File: config.mk
export PLATFORM = ihp-sg13g2
export DESIGN_NAME = word_fetch_unit
export DESIGN_NICKNAME = d
export VERILOG_FILES = /design/src/rtl/word_fetch_unit.sv
export SDC_FILE = /design/constraint.sdc
export NUM_CORES = 1
export LEC_CHECK = 0
export ABC_CLOCK_PERIOD_IN_PS = 1650
export BUFFER_PORTS_ARGS = -buffer_cell sg13g2_buf_2
export CAP_MARGIN = 20
export CORE_ASPECT_RATIO = 1.4
export CORE_UTILIZATION = 57
export CTS_BUF_LIST = sg13g2_buf_2 sg13g2_buf_4 sg13g2_buf_8
export CTS_CLUSTER_SIZE = 8
export DETAILED_ROUTE_END_ITERATION = 10
export PLACE_DENSITY = 0.83
export SKIP_LAST_GASP = 1
export SLEW_MARGIN = 10
export SYNTH_ARGS = -nofsm -noshare
export SYNTH_HDL_FRONTEND = slang
export SYNTH_SLANG_ARGS = --single-unit
File: constraint.sdc
create_clock -name Clock -period 1.65 [get_ports Clock]
set_clock_uncertainty 0.1 [all_clocks]
set_input_delay 0.33 -clock Clock [delete_from_list [all_inputs] [get_ports Clock]]
set_output_delay 0.33 -clock Clock [all_outputs]
set_load 0.005 [all_outputs]
File: src/rtl/word_fetch_unit.sv
// Byte-wise memory fetcher assembling DATA_W words into a small output FIFO.
// Optional abort input enabled by defining WORD_FETCH_ABORT_EN.
module word_fetch_unit #(
  parameter int DATA_W        = 16,
  parameter int ADDR_W        = 16,
  parameter int BUF_DEPTH     = 2,
  parameter int LITTLE_ENDIAN = 1
) (
  input  logic              Clock,
  input  logic              Reset,
  input  logic              Start,
  input  logic [ADDR_W-1:0] StartAddr,
  input  logic [7:0]        Count,
  output logic [ADDR_W-1:0] Mem_Addr,
  output logic              Mem_CS,
  output logic              Mem_WR,
  input  logic [7:0]        Mem_Data,
  output logic              Word_Valid,
  output logic [DATA_W-1:0] Word_Data,
  input  logic              Word_Ready,
`ifdef WORD_FETCH_ABORT_EN
  input  logic              Abort,
`endif
  output logic              Busy,
  output logic              Done
);

  localparam int NB = DATA_W / 8;
  localparam int PW = (BUF_DEPTH > 1) ? $clog2(BUF_DEPTH) : 1;
  localparam int CW = $clog2(BUF_DEPTH + 1);
  localparam logic [2:0]    LAST_B = 3'(NB - 1);
  localparam logic [PW-1:0] LAST_P = PW'(BUF_DEPTH - 1);
  localparam logic [CW-1:0] FULL_C = CW'(BUF_DEPTH);

  typedef enum logic [1:0] {
    IDLE,
    ADDR,
    DATA,
    FIN
  } state_t;

  state_t state, state_nx;

  logic [ADDR_W-1:0] addr;
  logic [7:0]        rem;
  logic [2:0]        bidx;
  logic [2:0]        lane;
  logic [DATA_W-1:0] word, word_nx;

  logic [DATA_W-1:0] buf_q [BUF_DEPTH];
  logic [PW-1:0]     rd_ptr, wr_ptr;
  logic [CW-1:0]     cnt;
  logic              push, pop, full, abort;

`ifdef WORD_FETCH_ABORT_EN
  assign abort = Abort;
`else
  assign abort = 1'b0;
`endif

  assign full       = (cnt == FULL_C);
  assign Word_Valid = (cnt != '0);
  assign pop        = Word_Valid && Word_Ready;
  assign Word_Data  = Word_Valid ? buf_q[rd_ptr] : '0;
  assign Mem_Addr   = Mem_CS ? addr : '0;
  assign Mem_WR     = 1'b0;
  assign Busy       = (state != IDLE);

  // Byte lane for the incoming byte depends on fetch order and endianness.
  always_comb begin
    lane    = (LITTLE_ENDIAN != 0) ? bidx : (LAST_B - bidx);
    word_nx = word;
    for (int i = 0; i < NB; i++) begin
      if (lane == 3'(i)) word_nx[8*i +: 8] = Mem_Data;
    end
  end

  always_ff @(posedge Clock or negedge Reset) begin
    if (!Reset) state <= IDLE;
    else        state <= state_nx;
  end

  always_comb begin
    state_nx = state;
    Mem_CS   = 1'b0;
    push     = 1'b0;
    Done     = 1'b0;
    unique case (state)
      IDLE: begin
        if (Start) state_nx = (Count != 8'd0) ? ADDR : FIN;
      end
      ADDR: begin
        if (abort) begin
          state_nx = IDLE;
        end else if (!(bidx == 3'd0 && full)) begin
          Mem_CS   = 1'b1;
          state_nx = DATA;
        end
      end
      DATA: begin
        if (abort) begin
          state_nx = IDLE;
        end else if (bidx != LAST_B) begin
          state_nx = ADDR;
        end else begin
          push     = 1'b1;
          state_nx = (rem == 8'd1) ? FIN : ADDR;
        end
      end
      FIN: begin
        Done     = 1'b1;
        state_nx = IDLE;
      end
      default: state_nx = IDLE;
    endcase
  end

  always_ff @(posedge Clock or negedge Reset) begin
    if (!Reset) begin
      addr <= '0;
      rem  <= '0;
      bidx <= '0;
      word <= '0;
    end else if (state == IDLE && Start && Count != 8'd0) begin
      addr <= StartAddr;
      rem  <= Count;
      bidx <= '0;
      word <= '0;
    end else if (state == DATA && !abort) begin
      word <= word_nx;
      addr <= addr + 1'b1;
      if (bidx == LAST_B) begin
        bidx <= '0;
        rem  <= rem - 8'd1;
      end else begin
        bidx <= bidx + 3'd1;
      end
    end else if (state == ADDR && abort) begin
      bidx <= '0;
    end
  end

  always_ff @(posedge Clock or negedge Reset) begin
    if (!Reset) begin
      rd_ptr <= '0;
      wr_ptr <= '0;
      cnt    <= '0;
      for (int i = 0; i < BUF_DEPTH; i++) buf_q[i] <= '0;
    end else begin
      if (push) begin
        buf_q[wr_ptr] <= word_nx;
        wr_ptr <= (wr_ptr == LAST_P) ? '0 : wr_ptr + 1'b1;
      end
      if (pop) rd_ptr <= (rd_ptr == LAST_P) ? '0 : rd_ptr + 1'b1;
      unique case ({push, pop})
        2'b10:   cnt <= cnt + 1'b1;
        2'b01:   cnt <= cnt - 1'b1;
        default: cnt <= cnt;
      endcase
    end
  end

endmodule

# ---- Word-level counts from Yosys, hierarchy flattened
# Index checks and enable logic that the tools add are counted.
dict set report classes {
  add_sub_neg 7
  order_cmp 3
  eq_ne 11
  muxes 34
  bitwise_logic 2
  n_reduce_logical 15
}
# operator n
set ops {}
lappend ops {{2-to-1 mux 16 bit} 10}
lappend ops {{2-to-1 mux 8 bit} 5}
lappend ops {{bitwise mux 32 bit} 1}
lappend ops {{adder 16 x 1 -> 16 bit (second input constant)} 1}
lappend ops {{demux 16 bit (select 1 bit)} 1}
lappend ops {{2-to-1 mux 2 bit} 5}
lappend ops {{nonzero test 2 bit} 5}
lappend ops {{2-to-1 mux 3 bit} 3}
lappend ops {{== test 2 bit (second input constant)} 4}
lappend ops {{== test 8 x 1 -> 1 bit (second input constant)} 1}
lappend ops {{one-hot mux 2 bit (4 select lines)} 1}
lappend ops {{nonzero test 8 bit} 1}
lappend ops {{subtractor 8 x 1 -> 8 bit (second input constant)} 1}
lappend ops {{2-to-1 mux 1 bit} 7}
lappend ops {{logical AND 1 bit} 5}
lappend ops {{== test 2 x 1 -> 1 bit (second input constant)} 2}
lappend ops {{greater-or-equal comparator 2 bit (second input constant)} 2}
lappend ops {{inequality test 2 bit (second input constant)} 2}
lappend ops {{NOT 1 -> 2 bit} 2}
lappend ops {{one-hot mux 2 bit (2 select lines)} 1}
lappend ops {{AND reduction 2 bit} 2}
lappend ops {{adder 3 x 1 -> 3 bit (second input constant)} 1}
lappend ops {{== test 3 x 1 -> 1 bit (second input constant)} 1}
lappend ops {{logical NOT 3 bit} 1}
lappend ops {{6 further kinds} 7}
dict set report word_totals {
  register_bits 81
  in_bits 36
  out_inout_bits 37
  word_cells 82
}

# ---- Longest topological paths before layout
dict set report depth {
  word_depth 6
  depth_mapped 9
  ltp_nobuf 5
}

# ---- Worst setup path before layout
# Ideal clock, no wire load.
dict set report synth_path {
  path_kind {reg-to-output}
  start {register bidx[0]}
  end {output Mem_Addr[10]}
  arrival_ps 950
  required_time_ps 1220
  path_slack_ps 270
  path_stages_with_launch 8
  path_cell_list {dfrbpq_1 > buf_2 > nor3_1 > buf_1 > and2_1 > nor3_2 > buf_1 > and2_1}
}
dict set report synth_via {
  elab_chain_len 5
}
# item line
set synth_lines {}
lappend synth_lines {{from (decl)} 46} ;# logic [2:0] bidx;
lappend synth_lines {{from (signal assigned)} 136} ;# bidx <= bidx + 3'd1;
lappend synth_lines {{logical NOT 3 bit} 95} ;# end else if (!(bidx == 3'd0 && full)) begin
lappend synth_lines {{logical AND 1 bit} 95}
lappend synth_lines {{2-to-1 mux 1 bit} 95}
lappend synth_lines {{2-to-1 mux 1 bit} 88} ;# unique case (state)
lappend synth_lines {{via Mem_CS} 15} ;# output logic Mem_CS,
lappend synth_lines {{2-to-1 mux 16 bit} 65} ;# assign Mem_Addr = Mem_CS ? addr : '0;
lappend synth_lines {{to (decl)} 14} ;# output logic [ADDR_W-1:0] Mem_Addr,
# The timed path passes the listed nets, and every way through them passes these cells.

# ---- Worst setup path after layout
dict set report layout_path {
  start {register cnt[1]}
  end {output Mem_Addr[12]}
}
dict set report layout_via {
  elab_chain_len 5
}
# item line
set layout_lines {}
lappend layout_lines {{from (decl)} 52} ;# logic [CW-1:0] cnt;
lappend layout_lines {{from (signal assigned)} 156} ;# 2'b10: cnt <= cnt + 1'b1;
lappend layout_lines {{from (signal assigned)} 157} ;# 2'b01: cnt <= cnt - 1'b1;
lappend layout_lines {{from (signal assigned)} 158} ;# default: cnt <= cnt;
lappend layout_lines {{== test 2 bit} 61} ;# assign full = (cnt == FULL_C);
lappend layout_lines {{logical AND 1 bit} 95}
lappend layout_lines {{2-to-1 mux 1 bit} 95}
lappend layout_lines {{2-to-1 mux 1 bit} 88}
lappend layout_lines {{2-to-1 mux 16 bit} 65}
# Every way passes these cells.

==> key figures <==
Global routing
  • Initial antenna violation count: 0
  • Grt total ovfl: 0
  • Vias in the first global route: 3157
  • GRT Resource Usage Total: 0.0883
  • First-pass GRT wire length: 20600 µm
  • Largest net degree at the start of global routing: 17

Clock tree
  • TritonCTS clock tree: done
  • H-tree depth: 4
  • Reg clk slew, reported paths: 0.03 ns
  • CTS Sinks: 73
  • Total CTS buffers: 17
  • Hold Buf Count CTS: 0
  • Clock Latency Late Sink: 0.33 ns
  • Longest Clk Path Bufs: 2
  • Clk root buf: buf_4

STA
  • Hold slack: 0.0575 ns
  • Unrepaired setup endpoints after global routing: yes
  • Slew margin rel.: 0.859
  • Final worst path period share: 0.976
  • Final min period: 1.61 ns
  • Final setup violation count: 0
  • Slew Limit Fails: 0
  • Final hold violations: 0
  • Fmax: 621 MHz
  • Max-fanout violation count: 1
  • Worst-Margin Slew: 0.354 ns

Floorplanning
  • Row count: 34
  • Die Height: 165 µm
  • Die ar.: 21100 µm²
  • Die width: 128 µm
  • CORE AREA: 11900 µm²
  • Starting Density: 0.580
  • Tapcells: 0
  • Boundary pin count: 73

Power
  • Max VDD drop: 6.93 mV
  • LEAKAGE: 284 nW
  • Power Dens Cells: 871 nW/µm²
  • Internal power: 5.24 mW
  • Comb pwr share: 0.280
  • Overall Power: 7.11 mW
  • Switching pwr: 1.87 mW
  • Clock power frac: 0.171
  • Sequential Power Share: 0.549
  • Switching share of power: 0.263

Synth
  • Post-synth top flop: dfrbpq_1
  • Synth cell types: 31
  • Avg Inst Size Synth: 16.9 µm²
  • Mapped Area: 6900 µm²
  • Synth Warn #: 1
  • Most instantiated cells after synthesis: dfrbpq_1 (73), nand2_1 (61), o21ai_1 (41)
  • Post-synthesis sequential area ratio: 0.518
  • Top post-synthesis cells by area: dfrbpq_1 (52%), mux2_1 (8.4%), nand2_1 (6.4%)
  • Net Count, Synth: 444
  • Synth top area share: 0.518
  • Cells after Synth: 408
  • Leading area contributor after synthesis: dfrbpq_1
  • Yosys reg bits: 73
  • Count leader, synth: dfrbpq_1

Setup path
  • Setup crit end kind: primary output
  • Critical Path RT: 1.22 ns
  • Startpoint Class: flip-flop
  • Kind of critical path: reg2out
  • Crit path arrival time: 1.18 ns
  • Slowest stage delay, CP: 0.19 ns
  • Critical Path, Cell by Cell: nor2b_2 > and2_2 > nor3_2 > buf_8 > buf_8 > and2_1 > buf_2
  • Crit-path slowest cell: dfrbpq_2
  • Most used cell, CP: buf_8
  • Maximum fanout along the worst path: 7

Detailed routing
  • Antenna Nets Post-Route: 0
  • Detail Route Metal3 WL: 4880 µm
  • Wl on Metal2: 7670 µm
  • 1st-iter DRT viols: 185
  • Routed Wire Length: 13100 µm
  • Wire per inst: 25.0 µm
  • Metal4 wire length: 534 µm
  • Vias per cell: 5.99
  • Top sig layer: Metal4
  • Pre-antenna DRT Iters: 4
  • Via count: 3137
  • Final routed DRC violation total: 0

Placed design
  • Detailed Place HPWL: 9910 µm
  • Final Wtd Congestion: 0.505
  • Port Buffers: 71

Status
  • Outcome: complete, but fails checks
  • Failing checks: max-fanout violations

Layout
  • Final net count: 555
  • Multi-input logic area: 2940 µm²
  • Diode count: 0
  • Synthesis-to-layout area growth: 18.3%
  • Register area: 3580 µm²
  • Filler cells: 574
  • Share of cells above drive strength 1: 0.218

Hold path
  • Worst min path class: in2reg

Run
  • Max_cap viols: 0
## per-stage QoR
| step | cells | util | worst slack, ns | TNS (ns) | cell area [µm²] |
|---|---|---|---|---|---|
| floorplan | 408 | - | 0.270 | 0 | 6900 |
| global placement | 494 | 0.638 | 0.202 | 0 | 7600 |
| detailed placement | 494 | 0.638 | 0.131 | 0 | 7600 |
| CTS | 520 | 0.680 | -0.00541 | -0.0101 | 8090 |
| global route | 524 | 0.686 | -0.0525 | -0.674 | 8170 |
| finish | 524 | 0.686 | 0.0391 | 0 | 8170 |
## critical path: cells and delay by family (launching register included)
kind | cells | cell delay (ns)
buffers and inverters | 3 | 0.28
DFF | 1 | 0.19
and+or+nand+nor | 4 | 0.38
## power groups by stage
| stage | logic, mW | clock network [mW] | registers (mW) |
|---|---|---|---|
| 6_report | 1.99 | 1.21 | 3.91 |
| 3_5_place_dp | 1.90 | 0 | 3.92 |
| 5_1_grt | 2.22 | 1.31 | 3.98 |
| 4_1_cts | 1.95 | 1.24 | 3.90 |
| 3_3_place_gp | 1.83 | 0 | 3.89 |
| 2_1_floorplan | 1.52 | 0 | 3.77 |
## kinds of logic (layout without fill, tap and decap cells)
group / after synthesis / in the layout / share of synthesized area
simple gates: 157 / 157 / 0.197
xor+xnor: 16 / 16 / 0.0336
compound gates: 80 / 80 / 0.108
flops: 73 / 73 / 0.518
other cells: 1 / 1 / 0.00105
buf+inv: 49 / 165 / 0.0581
mux: 32 / 32 / 0.0841
## final cells by class
| class | instances | share of cell area |
|---|---|---|
| clock buffers | 17 | 0.0480 |
| flip-flops and latches | 73 | 0.439 |
| inverters | 19 | 0.0127 |
| repair buffers | 122 | 0.136 |
| clock inverters | 7 | 0.00466 |
| multi-input cells | 285 | 0.359 |
| tie cells | 1 | 0.000888 |
## cell usage in the layout, fill, tap and decap left out, types with 15 or more instances in the layout
master / count
and2_1: 20
o21ai_1: 41
nand2_1: 61
nor2_1: 15
a21oi_1: 32
nand2b_1: 18
mux2_1: 32
buf_2: 79
buf_1: 37
dfrbpq_1: 69
buf_8: 20
inv_1: 26
## registers in the layout, indices dropped and copies added, names as in the netlist
name / cells
state: 2
buf_q: 32
rd_ptr: 1
cnt: 2
rem: 8
bidx: 3
wr_ptr: 1
word: 8
addr: 16
## what timing repair did
item                                   CTS  global route
setup endpoints to repair               19            24
pin swaps                                1             1
endpoints found under the hold margin    0             0
setup buffers                            2             4
gates resized for setup                  8             9
## final timing paths
check	start	to	slack, ns	depth (start not counted)
hold reg to reg	wr_ptr	wr_ptr	0.20	1
setup / recovery	cnt[1]	Mem_Addr[12]	0.04	7
setup reg to reg	state[0]	addr[8]	0.18	8
hold / removal	StartAddr[6]	addr[6]	0.06	3
min in group asynchronous	Reset	addr[15]	0.13	1
max in group asynchronous	Reset	buf_q[7]	0.82	3
## metal layers
metal,global-route usage,up-vias
Metal1,-,1662
Metal2,0.247,1387
Metal3,0.118,88
Metal4,0.00360,0
Metal5,0,-
Power figures use the tool's default switching activity.
